## config.mk

```make
export PLATFORM = asap7
export DESIGN_NAME = acc_data_mover
export DESIGN_NICKNAME = d
export VERILOG_FILES = /design/src/rtl/acc_mover_pkg.sv /design/src/rtl/mover_fifo.sv /design/src/rtl/acc_data_mover.sv
export SDC_FILE = /design/constraint.sdc
export NUM_CORES = 1
export LEC_CHECK = 0
export BUFFER_PORTS_ARGS = -buffer_cell BUFx2_ASAP7_75t_R
export CAP_MARGIN = 10
export CELL_PAD_IN_SITES_DETAIL_PLACEMENT = 1
export CELL_PAD_IN_SITES_GLOBAL_PLACEMENT = 1
export CORE_AREA = 1 1 20 18.3
export CORNER = TC
export CTS_CLUSTER_SIZE = 28
export DETAILED_ROUTE_END_ITERATION = 6
export DIE_AREA = 0 0 21 19.3
export PLACE_DENSITY = 0.78
export SKIP_CTS_REPAIR_TIMING = 1
export SYNTH_ARGS = -nofsm -noshare
export SYNTH_HDL_FRONTEND = slang
export SYNTH_HIERARCHICAL = 1
export SYNTH_MINIMUM_KEEP_SIZE = 0
export SYNTH_SLANG_ARGS = --single-unit
```

## constraint.sdc

```tcl
# times in ps, capacitances in fF
create_clock -name clk -period 590 [get_ports clk]
set_input_delay 88.5 -clock clk [delete_from_list [all_inputs] [get_ports clk]]
set_output_delay 88.5 -clock clk [all_outputs]
set_load 5 [all_outputs]
```

## src/rtl/acc_mover_pkg.sv

```systemverilog
// Shared types and sizing for the accelerator data mover.
package acc_mover_pkg;

  localparam int unsigned DATA_W     = 32;
  localparam int unsigned FIFO_DEPTH = 2;
  localparam int unsigned FIFO_CNT_W = $clog2(FIFO_DEPTH + 1);
  localparam int unsigned FIFO_PTR_W = $clog2(FIFO_DEPTH);
  localparam int unsigned DEF_ADDR_W = 16;
  localparam int unsigned DEF_LEN_W  = 8;

  typedef enum logic [1:0] {
    ST_IDLE  = 2'd0,
    ST_READ  = 2'd1,
    ST_WRITE = 2'd2,
    ST_DONE  = 2'd3
  } mover_state_e;

endpackage

```

## src/rtl/mover_fifo.sv

```systemverilog
// Small read-data FIFO between the memory read port and the accelerator input stream.
module mover_fifo
  import acc_mover_pkg::*;
(
  input  logic                  clk,
  input  logic                  reset,
  input  logic                  flush,
  input  logic                  push,
  input  logic [DATA_W-1:0]     push_data,
  input  logic                  pop,
  output logic [DATA_W-1:0]     head_data,
  output logic                  full,
  output logic                  empty,
  output logic [FIFO_CNT_W-1:0] count
);

  localparam logic [FIFO_CNT_W-1:0] CNT_ONE  = FIFO_CNT_W'(1);
  localparam logic [FIFO_CNT_W-1:0] CNT_FULL = FIFO_CNT_W'(FIFO_DEPTH);
  localparam logic [FIFO_PTR_W-1:0] PTR_ONE  = FIFO_PTR_W'(1);

  logic [DATA_W-1:0]     mem_q [FIFO_DEPTH];
  logic [DATA_W-1:0]     mem_d [FIFO_DEPTH];
  logic [FIFO_PTR_W-1:0] rd_ptr_q, rd_ptr_d;
  logic [FIFO_PTR_W-1:0] wr_ptr_q, wr_ptr_d;
  logic [FIFO_CNT_W-1:0] count_q, count_d;
  logic                  do_push, do_pop;

  always_comb begin
    do_push  = push && (count_q != CNT_FULL);
    do_pop   = pop && (count_q != '0);
    mem_d    = mem_q;
    rd_ptr_d = rd_ptr_q;
    wr_ptr_d = wr_ptr_q;
    count_d  = count_q;
    if (flush) begin
      rd_ptr_d = '0;
      wr_ptr_d = '0;
      count_d  = '0;
    end else begin
      if (do_push) begin
        mem_d[wr_ptr_q] = push_data;
        wr_ptr_d        = wr_ptr_q + PTR_ONE;
      end
      if (do_pop) begin
        rd_ptr_d = rd_ptr_q + PTR_ONE;
      end
      case ({do_push, do_pop})
        2'b10:   count_d = count_q + CNT_ONE;
        2'b01:   count_d = count_q - CNT_ONE;
        default: count_d = count_q;
      endcase
    end
  end

  always_ff @(posedge clk) begin
    if (!reset) begin
      rd_ptr_q <= '0;
      wr_ptr_q <= '0;
      count_q  <= '0;
    end else begin
      rd_ptr_q <= rd_ptr_d;
      wr_ptr_q <= wr_ptr_d;
      count_q  <= count_d;
    end
  end

  // Storage needs no reset: contents are only observed through a non-empty count.
  always_ff @(posedge clk) begin
    mem_q <= mem_d;
  end

  assign head_data = mem_q[rd_ptr_q];
  assign full      = (count_q == CNT_FULL);
  assign empty     = (count_q == '0);
  assign count     = count_q;

endmodule

```

## src/rtl/acc_data_mover.sv

```systemverilog
// Moves a block of words memory -> accelerator -> memory for one accelerator job.
// Optional busy-cycle counter enabled by defining MOVER_PERF_CNT_EN.
module acc_data_mover
  import acc_mover_pkg::*;
#(
  parameter int unsigned ADDR_W = DEF_ADDR_W,
  parameter int unsigned LEN_W  = DEF_LEN_W
) (
  input  logic              clk,
  input  logic              reset,
  input  logic              enable,
  input  logic [ADDR_W-1:0] src_addr,
  input  logic [ADDR_W-1:0] dst_addr,
  input  logic [LEN_W-1:0]  length,
  output logic              mem_req,
  output logic              mem_we,
  output logic [ADDR_W-1:0] mem_addr,
  output logic [31:0]       mem_wdata,
  input  logic              mem_gnt,
  input  logic              mem_rvalid,
  input  logic [31:0]       mem_rdata,
  output logic              acc_in_valid,
  output logic [31:0]       acc_in_data,
  input  logic              acc_in_ready,
  input  logic              acc_out_valid,
  input  logic [31:0]       acc_out_data,
  output logic              acc_out_ready,
  output logic              read_done,
  output logic              write_done,
  output logic [15:0]       cycle_count
);

  localparam logic [LEN_W-1:0] LEN_ONE = LEN_W'(1);
  localparam int unsigned      OCC_W   = FIFO_CNT_W + 1;

  mover_state_e      state_q, state_d;
  logic [ADDR_W-1:0] src_q, src_d, dst_q, dst_d;
  logic [LEN_W-1:0]  len_q, len_d;
  logic [LEN_W-1:0]  issued_q, issued_d, popped_q, popped_d, written_q, written_d;
  logic              outstanding_q, outstanding_d;
  logic              hold_full_q, hold_full_d;
  logic [DATA_W-1:0] hold_data_q, hold_data_d;
  logic              read_done_q, read_done_d, write_done_q, write_done_d;

  logic                  fifo_push, fifo_pop, fifo_flush, fifo_full, fifo_empty;
  logic [FIFO_CNT_W-1:0] fifo_count;
  logic [DATA_W-1:0]     fifo_head;
  logic                  busy, abort, rd_req, wr_req, in_fire, out_fire;

  always_comb begin
    busy       = (state_q == ST_READ) || (state_q == ST_WRITE);
    abort      = busy && !enable;
    // One read in flight at a time, and never more words claimed than FIFO slots.
    rd_req     = (state_q == ST_READ) && (issued_q < len_q) && !outstanding_q &&
                 ((OCC_W'(fifo_count) + OCC_W'(outstanding_q)) < OCC_W'(FIFO_DEPTH));
    wr_req     = (state_q == ST_WRITE) && hold_full_q;
    in_fire    = acc_in_valid && acc_in_ready;
    out_fire   = acc_out_valid && acc_out_ready;
    fifo_push  = (state_q == ST_READ) && outstanding_q && mem_rvalid && !abort && !fifo_full;
    fifo_pop   = in_fire && !abort;
    fifo_flush = abort;
  end

  always_comb begin
    state_d       = state_q;
    src_d         = src_q;
    dst_d         = dst_q;
    len_d         = len_q;
    issued_d      = issued_q;
    popped_d      = popped_q;
    written_d     = written_q;
    outstanding_d = outstanding_q;
    hold_full_d   = hold_full_q;
    hold_data_d   = hold_data_q;
    read_done_d   = read_done_q;
    write_done_d  = write_done_q;
    case (state_q)
      ST_IDLE: begin
        if (enable) begin
          src_d         = src_addr;
          dst_d         = dst_addr;
          len_d         = length;
          issued_d      = '0;
          popped_d      = '0;
          written_d     = '0;
          outstanding_d = 1'b0;
          hold_full_d   = 1'b0;
          if (length == '0) begin
            state_d      = ST_DONE;
            read_done_d  = 1'b1;
            write_done_d = 1'b1;
          end else begin
            state_d      = ST_READ;
            read_done_d  = 1'b0;
            write_done_d = 1'b0;
          end
        end
      end
      ST_READ: begin
        if (abort) begin
          state_d       = ST_IDLE;
          outstanding_d = 1'b0;
          read_done_d   = 1'b0;
          write_done_d  = 1'b0;
        end else begin
          if (outstanding_q && mem_rvalid) outstanding_d = 1'b0;
          if (rd_req && mem_gnt) begin
            issued_d      = issued_q + LEN_ONE;
            outstanding_d = 1'b1;
          end
          if (in_fire) begin
            popped_d = popped_q + LEN_ONE;
            if (popped_q + LEN_ONE == len_q) begin
              state_d     = ST_WRITE;
              read_done_d = 1'b1;
            end
          end
        end
      end
      ST_WRITE: begin
        if (abort) begin
          state_d      = ST_IDLE;
          hold_full_d  = 1'b0;
          read_done_d  = 1'b0;
          write_done_d = 1'b0;
        end else begin
          if (out_fire) begin
            hold_full_d = 1'b1;
            hold_data_d = acc_out_data;
          end
          if (wr_req && mem_gnt) begin
            hold_full_d = 1'b0;
            written_d   = written_q + LEN_ONE;
            if (written_q + LEN_ONE == len_q) begin
              state_d      = ST_DONE;
              write_done_d = 1'b1;
            end
          end
        end
      end
      ST_DONE: begin
        if (!enable) begin
          state_d      = ST_IDLE;
          read_done_d  = 1'b0;
          write_done_d = 1'b0;
        end
      end
      default: state_d = ST_IDLE;
    endcase
  end

  always_ff @(posedge clk) begin
    if (!reset) begin
      state_q       <= ST_IDLE;
      src_q         <= '0;
      dst_q         <= '0;
      len_q         <= '0;
      issued_q      <= '0;
      popped_q      <= '0;
      written_q     <= '0;
      outstanding_q <= 1'b0;
      hold_full_q   <= 1'b0;
      hold_data_q   <= '0;
      read_done_q   <= 1'b0;
      write_done_q  <= 1'b0;
    end else begin
      state_q       <= state_d;
      src_q         <= src_d;
      dst_q         <= dst_d;
      len_q         <= len_d;
      issued_q      <= issued_d;
      popped_q      <= popped_d;
      written_q     <= written_d;
      outstanding_q <= outstanding_d;
      hold_full_q   <= hold_full_d;
      hold_data_q   <= hold_data_d;
      read_done_q   <= read_done_d;
      write_done_q  <= write_done_d;
    end
  end

  mover_fifo u_fifo (
    .clk       (clk),
    .reset     (reset),
    .flush     (fifo_flush),
    .push      (fifo_push),
    .push_data (mem_rdata),
    .pop       (fifo_pop),
    .head_data (fifo_head),
    .full      (fifo_full),
    .empty     (fifo_empty),
    .count     (fifo_count)
  );

  always_comb begin
    acc_in_valid  = (state_q == ST_READ) && !fifo_empty;
    acc_in_data   = acc_in_valid ? fifo_head : '0;
    acc_out_ready = (state_q == ST_WRITE) && !hold_full_q;
    mem_req       = rd_req || wr_req;
    mem_we        = wr_req;
    mem_wdata     = wr_req ? hold_data_q : '0;
    if (rd_req)      mem_addr = src_q + ADDR_W'(issued_q);
    else if (wr_req) mem_addr = dst_q + ADDR_W'(written_q);
    else             mem_addr = '0;
    read_done     = read_done_q;
    write_done    = write_done_q;
  end

`ifdef MOVER_PERF_CNT_EN
  logic [15:0] cyc_q, cyc_d;

  always_comb begin
    cyc_d = cyc_q;
    if (state_q == ST_IDLE && enable) cyc_d = '0;
    else if (busy && cyc_q != '1)     cyc_d = cyc_q + 16'd1;
  end

  always_ff @(posedge clk) begin
    if (!reset) cyc_q <= '0;
    else        cyc_q <= cyc_d;
  end

  assign cycle_count = cyc_q;
`else
  assign cycle_count = '0;
`endif

endmodule

```

## asap7_excerpts/config.mk

```make
# Excerpt of asap7/config.mk
# A value set with ?= is a default, which the design's own settings replace.
export DONT_USE_CELLS          = *x1p*_ASAP7* *xp*_ASAP7*
export DONT_USE_CELLS          += SDF* ICG*
export MIN_ROUTING_LAYER       ?= M2
export MIN_CLK_ROUTING_LAYER   ?= M4
export MAX_ROUTING_LAYER       ?= M7
```

## asap7_excerpts/tech.lef

```lef
# Excerpt of asap7/lef/asap7_tech_1x_201209.lef
LAYER M2
  TYPE ROUTING ;
  DIRECTION HORIZONTAL ;
  WIDTH 0.018 ;
  PITCH 0.045 0.036 ;
END M2
LAYER M3
  TYPE ROUTING ;
  DIRECTION VERTICAL ;
  PITCH 0.036 ;
  WIDTH 0.018 ;
END M3
LAYER M4
  TYPE ROUTING ;
  DIRECTION HORIZONTAL ;
  PITCH 0.048 ;
  WIDTH 0.024 ;
END M4
LAYER M5
  TYPE ROUTING ;
  DIRECTION VERTICAL ;
  PITCH 0.048 ;
  WIDTH 0.024 ;
END M5
LAYER M6
  TYPE ROUTING ;
  DIRECTION HORIZONTAL ;
  PITCH 0.064 ;
  WIDTH 0.032 ;
END M6
LAYER M7
  TYPE ROUTING ;
  DIRECTION VERTICAL ;
  PITCH 0.064 ;
  WIDTH 0.032 ;
  TYPE ROUTING ;
  DIRECTION VERTICAL ;
END M7
# Excerpt of asap7/lef/asap7sc7p5t_28_R_1x_220121a.lef
SITE asap7sc7p5t
  CLASS CORE ;
  SIZE 0.054 BY 0.270 ;
END asap7sc7p5t
```

## asap7_excerpts/setRC.tcl

```tcl
# Excerpt of asap7/setRC.tcl
# Resistance in kohm and capacitance in fF, per um of wire. Final timing uses extracted values instead.
set_layer_rc -layer M2 -resistance 4.62311E-02 -capacitance 1.84542E-01
set_layer_rc -layer M3 -resistance 3.63251E-02 -capacitance 1.53955E-01
set_layer_rc -layer M4 -resistance 2.03083E-02 -capacitance 1.89434E-01
set_layer_rc -layer M5 -resistance 1.93005E-02 -capacitance 1.71593E-01
set_layer_rc -layer M6 -resistance 1.18619E-02 -capacitance 1.76146E-01
set_layer_rc -layer M7 -resistance 1.25311E-02 -capacitance 1.47030E-01
set_wire_rc -signal -resistance 3.23151E-02 -capacitance 1.73323E-01
set_wire_rc -clock -resistance 5.13971E-02 -capacitance 1.44549E-01
```

## asap7_excerpts/cells.lib

```liberty
/* Excerpt of the cell library that the flow read, with its values unchanged. Cells: for some kinds
   of gate, the type with the most total area after synthesis. Some cells of the worst setup path
   after synthesis are included. Some of that path's arcs have their delay table, with only the
   index points near the path's slews and loads. Of an arc's conditions, only those that set its
   delay on the path are kept. Units and nominal conditions, the same in each file, are given once.
   Everything else is left out. */
/* asap7/lib/NLDM/asap7sc7p5t_AO_RVT_TT_nldm_211120.lib.gz */
library (asap7sc7p5t_AO_RVT_TT_nldm_211120) {
  delay_model : table_lookup;
  capacitive_load_unit (1,ff);
  leakage_power_unit : "1pW";
  time_unit : "1ps";
  voltage_unit : "1V";
  nom_temperature : 25;
  nom_voltage : 0.7;
  operating_conditions (PVT_0P7V_25C) {
    process : 1;
    temperature : 25;
    voltage : 0.7;
  }
  lu_table_template (delay_template_7x7_x1) {
    variable_1 : input_net_transition;
    variable_2 : total_output_net_capacitance;
  }
  cell (AO22x2_ASAP7_75t_R) {
    area : 0.1458;
    pin (Y) {
      direction : output;
      function : "(A1 * A2) + (B1 * B2)";
      timing () {
        related_pin : "A2";
        timing_sense : positive_unate;
        timing_type : combinational;
        when : "(A1 * !B1 * B2)";
        cell_rise (delay_template_7x7_x1) {
          index_1 ("5, 10, 20");
          index_2 ("1.44, 2.88, 5.76, 11.52");
          values ( \
            "22.3174, 26.1417, 32.6648, 44.5658", \
            "23.8295, 27.6489, 34.1777, 46.0731", \
            "27.1508, 30.9604, 37.4819, 49.395" \
          );
        }
      }
    }
    pin (A1) {
      direction : input;
      capacitance : 0.510194;
    }
    pin (A2) {
      direction : input;
      capacitance : 0.558678;
    }
    pin (B1) {
      direction : input;
      capacitance : 0.546109;
    }
    pin (B2) {
      direction : input;
      capacitance : 0.584891;
    }
  }
}
/* asap7/lib/NLDM/asap7sc7p5t_INVBUF_RVT_TT_nldm_220122.lib.gz */
library (asap7sc7p5t_INVBUF_RVT_TT_nldm_211120) {
  lu_table_template (delay_template_7x7_x1) {
    variable_1 : input_net_transition;
    variable_2 : total_output_net_capacitance;
  }
  cell (INVx1_ASAP7_75t_R) {
    area : 0.04374;
    pin (Y) {
      direction : output;
      function : "!A";
      timing () {
        related_pin : "A";
        timing_sense : negative_unate;
        timing_type : combinational;
        cell_rise (delay_template_7x7_x1) {
          index_1 ("20, 40");
          index_2 ("2.88, 5.76, 11.52");
          values ( \
            "21.1646, 32.4575, 55.0418", \
            "28.2361, 39.9619, 62.513" \
          );
        }
      }
    }
    pin (A) {
      direction : input;
      capacitance : 0.619928;
    }
  }
}
/* asap7/lib/NLDM/asap7sc7p5t_OA_RVT_TT_nldm_211120.lib.gz */
library (asap7sc7p5t_OA_RVT_TT_nldm_211120) {
  lu_table_template (delay_template_7x7_x1) {
    variable_1 : input_net_transition;
    variable_2 : total_output_net_capacitance;
  }
  cell (OA211x2_ASAP7_75t_R) {
    area : 0.11664;
    leakage_power () {
      value : 158.446;
    }
    pin (Y) {
      direction : output;
      function : "(A1 * B * C) + (A2 * B * C)";
    }
    pin (A1) {
      direction : input;
      capacitance : 0.488092;
    }
    pin (A2) {
      direction : input;
      capacitance : 0.516908;
    }
    pin (B) {
      direction : input;
      capacitance : 0.393812;
    }
    pin (C) {
      direction : input;
      capacitance : 0.404454;
    }
  }
  cell (OA222x2_ASAP7_75t_R) {
    area : 0.17496;
    pin (Y) {
      direction : output;
      function : "(A1 * B1 * C1) + (A1 * B1 * C2) + (A1 * B2 * C1) + (A1 * B2 * C2) + (A2 * B1 * C1) + (A2 * B1 * C2) + (A2 * B2 * C1) + (A2 * B2 * C2)";
      timing () {
        related_pin : "B1";
        timing_sense : positive_unate;
        timing_type : combinational;
        when : "(!A1 * A2 * !B2 * !C1 * C2)";
        cell_fall (delay_template_7x7_x1) {
          index_1 ("10, 20, 40");
          index_2 ("1.44, 2.88");
          values ( \
            "31.4457, 35.489", \
            "34.4198, 38.4557", \
            "41.1008, 45.1259" \
          );
        }
      }
    }
    pin (A1) {
      direction : input;
      capacitance : 0.589071;
    }
    pin (A2) {
      direction : input;
      capacitance : 0.54543;
    }
    pin (B1) {
      direction : input;
      capacitance : 0.544597;
    }
    pin (B2) {
      direction : input;
      capacitance : 0.498912;
    }
    pin (C1) {
      direction : input;
      capacitance : 0.548482;
    }
    pin (C2) {
      direction : input;
      capacitance : 0.515187;
    }
  }
}
/* asap7/lib/NLDM/asap7sc7p5t_SEQ_RVT_TT_nldm_220123.lib */
library (asap7sc7p5t_SEQ_RVT_TT_nldm_220123) {
  lu_table_template (delay_template_7x7) {
    variable_1 : input_net_transition;
    variable_2 : total_output_net_capacitance;
  }
  cell (DFFHQNx1_ASAP7_75t_R) {
    area : 0.2916;
    leakage_power () {
      value : 229.737;
    }
    pin (QN) {
      direction : output;
      function : "IQN";
      timing () {
        related_pin : "CLK";
        timing_sense : non_unate;
        timing_type : rising_edge;
        cell_fall (delay_template_7x7) {
          index_1 ("5, 10");
          index_2 ("2.88, 5.76, 11.52");
          values ( \
            "58.9449, 71.3712, 92.0028", \
            "60.6831, 73.1098, 93.7363" \
          );
        }
      }
    }
    pin (CLK) {
      direction : input;
      capacitance : 0.474736;
    }
    pin (D) {
      direction : input;
      capacitance : 0.558822;
    }
    ff (IQN,IQNN) {
      clocked_on : "CLK";
      next_state : "!D";
    }
  }
}
/* asap7/lib/NLDM/asap7sc7p5t_SIMPLE_RVT_TT_nldm_211120.lib.gz */
library (asap7sc7p5t_SIMPLE_RVT_TT_nldm_211120) {
  lu_table_template (delay_template_7x7_x1) {
    variable_1 : input_net_transition;
    variable_2 : total_output_net_capacitance;
  }
  cell (AND3x1_ASAP7_75t_R) {
    area : 0.08748;
    leakage_power () {
      value : 100.76;
    }
    pin (Y) {
      direction : output;
      function : "(A * B * C)";
    }
    pin (A) {
      direction : input;
      capacitance : 0.589755;
    }
    pin (B) {
      direction : input;
      capacitance : 0.553015;
    }
    pin (C) {
      direction : input;
      capacitance : 0.55229;
    }
  }
  cell (MAJx2_ASAP7_75t_R) {
    area : 0.13122;
    pin (Y) {
      direction : output;
      function : "(A * B) + (A * C) + (B * C)";
      timing () {
        related_pin : "C";
        timing_sense : positive_unate;
        timing_type : combinational;
        when : "(!A * B)";
        cell_fall (delay_template_7x7_x1) {
          index_1 ("20, 40, 80");
          index_2 ("1.44, 2.88");
          values ( \
            "31.6061, 35.1627", \
            "36.8218, 40.3671", \
            "44.6411, 48.3506" \
          );
        }
      }
    }
    pin (A) {
      direction : input;
      capacitance : 0.597618;
    }
    pin (B) {
      direction : input;
      capacitance : 1.12771;
    }
    pin (C) {
      direction : input;
      capacitance : 0.95901;
    }
  }
  cell (NAND2x1_ASAP7_75t_R) {
    area : 0.08748;
    leakage_power () {
      value : 91.2355;
    }
    pin (Y) {
      direction : output;
      function : "(!A) + (!B)";
    }
    pin (A) {
      direction : input;
      capacitance : 0.990183;
    }
    pin (B) {
      direction : input;
      capacitance : 0.990331;
    }
  }
  cell (OR3x1_ASAP7_75t_R) {
    area : 0.08748;
    pin (Y) {
      direction : output;
      function : "(A) + (B) + (C)";
      timing () {
        related_pin : "C";
        timing_sense : positive_unate;
        timing_type : combinational;
        cell_fall (delay_template_7x7_x1) {
          index_1 ("20, 40, 80");
          index_2 ("0.72, 1.44");
          values ( \
            "31.1625, 34.7543", \
            "34.8504, 38.4776", \
            "40.131, 43.9123" \
          );
        }
      }
    }
    pin (A) {
      direction : input;
      capacitance : 0.591509;
    }
    pin (B) {
      direction : input;
      capacitance : 0.553062;
    }
    pin (C) {
      direction : input;
      capacitance : 0.553348;
    }
  }
  cell (XOR2x2_ASAP7_75t_R) {
    area : 0.16038;
    pin (Y) {
      direction : output;
      function : "(A * !B) + (!A * B)";
      timing () {
        related_pin : "B";
        timing_sense : negative_unate;
        timing_type : combinational;
        when : "A";
        cell_rise (delay_template_7x7_x1) {
          index_1 ("10, 20, 40");
          index_2 ("1.44, 2.88");
          values ( \
            "34.2749, 38.0655", \
            "37.7394, 41.5295", \
            "43.6157, 47.4716" \
          );
        }
      }
    }
    pin (A) {
      direction : input;
      capacitance : 0.920837;
    }
    pin (B) {
      direction : input;
      capacitance : 0.972031;
    }
  }
}
```

## Cells and area after synthesis, for the excerpt's cell types

Instances and area:

| cell type | count | total area (µm²) |
|---|---|---|
| DFFHQNx1 | 170 | 49.572 |
| NAND2x1 | 125 | 10.935 |
| OA211x2 | 84 | 9.798 |
| AND3x1 | 85 | 7.436 |
| INVx1 | 104 | 4.549 |
| XOR2x2 | 27 | 4.330 |
| OR3x1 | 21 | 1.837 |
| MAJx2 | 9 | 1.181 |
| OA222x2 | 1 | 0.175 |
| AO22x2 | 1 | 0.146 |
| other types (31) | 493 | 50.126 |
| all cells | 1120 | 140.085 |

## Worst setup path after synthesis, arc by arc

Ideal clock, no wire load.

| start of the path | value |
|---|---|
| path kind | reg2out |
| clock arrival at the launching flip-flop | 0.0 ps |

Arc by arc:

| cell type | timing arc | edges | slew at the input (ps) | fanout | output load (fF) | arc delay (ps) | output arrival (ps) |
|---|---|---|---|---|---|---|---|
| DFFHQNx1 | CLK->QN | rise->fall | 0.0 | 4 | 2.98 | 57.6 | 57.6 |
| INVx1 | A->Y | fall->rise | 35.6 | 4 | 4.66 | 33.9 | 91.5 |
| FAx1 | B->CON | rise->fall | 46.8 | 2 | 1.58 | 33.5 | 125.0 |
| MAJx2 | C->Y | fall->fall | 38.8 | 2 | 1.86 | 37.5 | 162.6 |
| OA221x2 | B2->Y | fall->fall | 14.2 | 2 | 1.04 | 33.4 | 196.0 |
| OA222x2 | B1->Y | fall->fall | 12.6 | 3 | 2.20 | 34.3 | 230.3 |
| OR4x1 | C->Y | fall->fall | 16.6 | 5 | 3.46 | 51.3 | 281.6 |
| OR4x1 | D->Y | fall->fall | 32.6 | 4 | 2.88 | 52.4 | 334.0 |
| OR3x1 | C->Y | fall->fall | 29.1 | 2 | 1.43 | 36.4 | 370.3 |
| XOR2x2 | B->Y | fall->rise | 17.3 | 1 | 0.55 | 34.5 | 404.8 |
| AO22x2 | A2->Y | rise->rise | 9.1 | 1 | 5.00 | 32.2 | 437.0 |

| at the end point | value |
|---|---|
| arrival time | 437.0 ps |
| required time | 501.5 ps |
| slack | 64.5 ps |

==> reports/metrics.csv <==
metric;value;unit
Initial Utilization;43.45;%
Area Overhead vs Synth;13.68;%
Slew Viols, Final;0;
Antenna Violating Nets Remaining;0;
share of cells above drive strength 1;47.08;%
die area;405.3;sq um
Max Cap Viol;0;
Leak Pwr;159.8;nW
number of global-route vias before repair;9858;
CP required;501;ps
Fin Clk Skew;6.623;ps
Vias/cell;7.194;
Diodes inserted;0;
Cell Area, Placed;151.9;sq um
TritonRoute pass-1 iters;3;
GP Congestion;0.5589;
row cnt;63;
Power Dens Cells;7080;nW/um^2
Setup TNS;-15.68;ps
synthesized netlist cell count;1120;
failing checks;negative setup slack;
total congestion overflow;0;
slew of the pin with the lowest slew margin;248.9;ps
Multi-input gate area;77.57;sq um
Syn. warnings;33;
clk root buf;BUFx4;
total number of vias;10150;
first-pass GRT wire length;4806;um
FMAX;1660;MHz
clk sinks;170;
synthesized area;140.1;sq um
min-delay worst type;input port to flip-flop;
pin count of the biggest net entering global routing;85;
M2 WL;1268;um
share of synthesized registers carrying an async set or reset;0;%
Post-synth top cells;DFFHQNx1, NAND2x1, INVx1, BUFx2, AND3x1;
worst reg-to-reg path cell count;7;
Post-synth top flop;DFFHQNx1;
outcome;complete, but fails checks;
final setup margin;-12.48;ps
Synth cell types;41;
fin crit share;102.1;%
number of DRC markers in iteration 0;317;
DR WL/cell;2.197;um
CTS tree;done;
M3 wire len;1405;um
RSZ-0062 raised after global routing;yes;
crit-path max FO;4;
Final Hold Fails;0;
crit path DAT;514;ps
Yosys top cell by area;DFFHQNx1;
DRC;0;
H-Tree Depth;4;
Total Wirelength;3100;um
crit end category;output pin;
relative slew slack;22.22;%
Tot GR Track Use;9.209;%
most numerous cell in the Yosys netlist;DFFHQNx1;
# IOs;213;
M4 Routed Length;293;um
critical path class;flip-flop to output pin;
Fill cells;2186;
post-route cell area;159.2;sq um
hold path cells;2;
Avg Inst Size Synth;0.1251;sq um
die height;19.30;um
Nets;1386;
Core ar.;322.4;sq um
register area;49.60;sq um
post-synthesis sequential area ratio;35.39;%
Max VDD drop;0.002918;V
post-DP HPWL;2178;um
Final setup viols;2;
largest cells by area after synthesis;DFFHQNx1, NAND2x1, OA211x2, AND3x1, BUFx2;
CTS clk-pin slew, worst paths;19;ps
CTS max path bufs;2;
Hold WS;26.79;ps
post-layout util;49.39;%
CP startpoint kind;flip-flop;
Die Width;21;um
Clk Latency, worst-skew pair;87;ps
minimum clock period;602.5;ps
share of the synthesized area in the top cell type;35.39;%
Port Buf Inserts;196;
CTS buffer count;17;
Synth Register Bits;170;
-- registers in the layout (all words and copies together) (netlist names) --
register         count
u_fifo/wr_ptr_q      1
u_fifo/mem_q        64
u_fifo/count         2
src_q               16
written_q            8
dst_q               16
u_fifo/rd_ptr_q      1
popped_q             8
hold_full_q          1
read_done            1
state_q              2
write_done           1
hold_data_q         32
len_q                8
outstanding_q        1
issued_q             8
-- routing by layer --
layer | vias up | part of all wire (%) | GRT usage (%)
M1 | 4035 | - | -
M2 | 5514 | 41 | 21.15
M3 | 474 | 45 | 16.95
M4 | 128 | 9.5 | 4.321
M5 | 0 | 4.3 | 2.964
M6 | 0 | 0 | 0
M7 | - | 0 | 0
-- cell usage in the layout, fill, tap and decap left out, types with 4 or more instances in the layout --
cell,netlist,routed
OA21x2,59,59
AO21x1,18,18
MAJx2,9,9
OR2x2,6,6
BUFx10,0,17
DFFHQNx1,170,168
OR4x1,11,11
XOR2x2,27,27
NAND2x1,125,125
NOR2x1,62,62
INVx1,104,101
AND2x2,56,56
BUFx6f,9,5
AND4x1,10,10
TIELOx1,1,16
AOI21x1,9,9
XNOR2x2,38,38
AND3x1,85,85
AO21x2,59,59
OR3x1,21,21
AO32x1,12,12
OAI21x1,17,17
BUFx2,91,195
AO22x1,5,5
AO221x1,5,5
OAI22x1,5,5
INVx2,1,4
OA211x2,84,84
BUFx3,3,23
-- cell families after synthesis --
| kind of cell | share of synthesized area (%) |
|---|---|
| buffers and inverters | 9.211 |
| adder cells (fa/ha/maj) | 1.280 |
| XOR/XNOR | 7.442 |
| flip-flops | 35.39 |
| other | 0.03122 |
| AND/OR/NAND/NOR | 24.09 |
| AO/OA/AOI/OAI | 22.55 |
-- metrics by stage --
step,setup slack (ps),total power [mW],std cells
after floorplan,64.53,0.7604,1135
after global placement,33.78,0.8002,1367
after detailed placement,28.01,0.8031,1367
after CTS,-68.63,1.127,1399
after global routing,-24.82,1.160,1411
final,-12.48,1.127,1411
-- where the power goes --
part	switching [mW]	internal (mW)	total (mW)	leakage, nW
logic	0.152	0.165	0.317	113
registers	0.0570	0.422	0.479	37.7
clock network	0.141	0.190	0.331	8.75
-- final timing paths --
kind / startpoint / slack [ps] / endpoint
max: issued_q[1] / -12 / mem_addr[15]
min: mem_rdata[23] / 27 / u_fifo/mem_q[23]
max reg2reg: state_q[1] / 144 / u_fifo/mem_q[30]
min reg2reg: u_fifo/mem_q[26] / 66 / u_fifo/mem_q[26]
-- worst max-delay path: stages (launching register included) --
cell	delay, ps
DFFHQNx1	64
INVx2	21
FAx1	24
MAJx2	35
OA221x2	34
OA222x2	33
OR4x1	51
OR4x1	49
OR3x1	37
XOR2x2	35
AO22x2	23
BUFx6f	19
-- cell type report --
class / count / area share (%)
inverter: 106 / 2.976
timing repair buffer: 221 / 10.56
clock inverter: 8 / 0.6318
sequential: 170 / 31.15
clock buffer: 24 / 3.232
tap: 126 / 2.307
multi-input combinational: 740 / 48.71
tie: 16 / 0.4395
No activity file was read; power rests on OpenSTA's default activity.
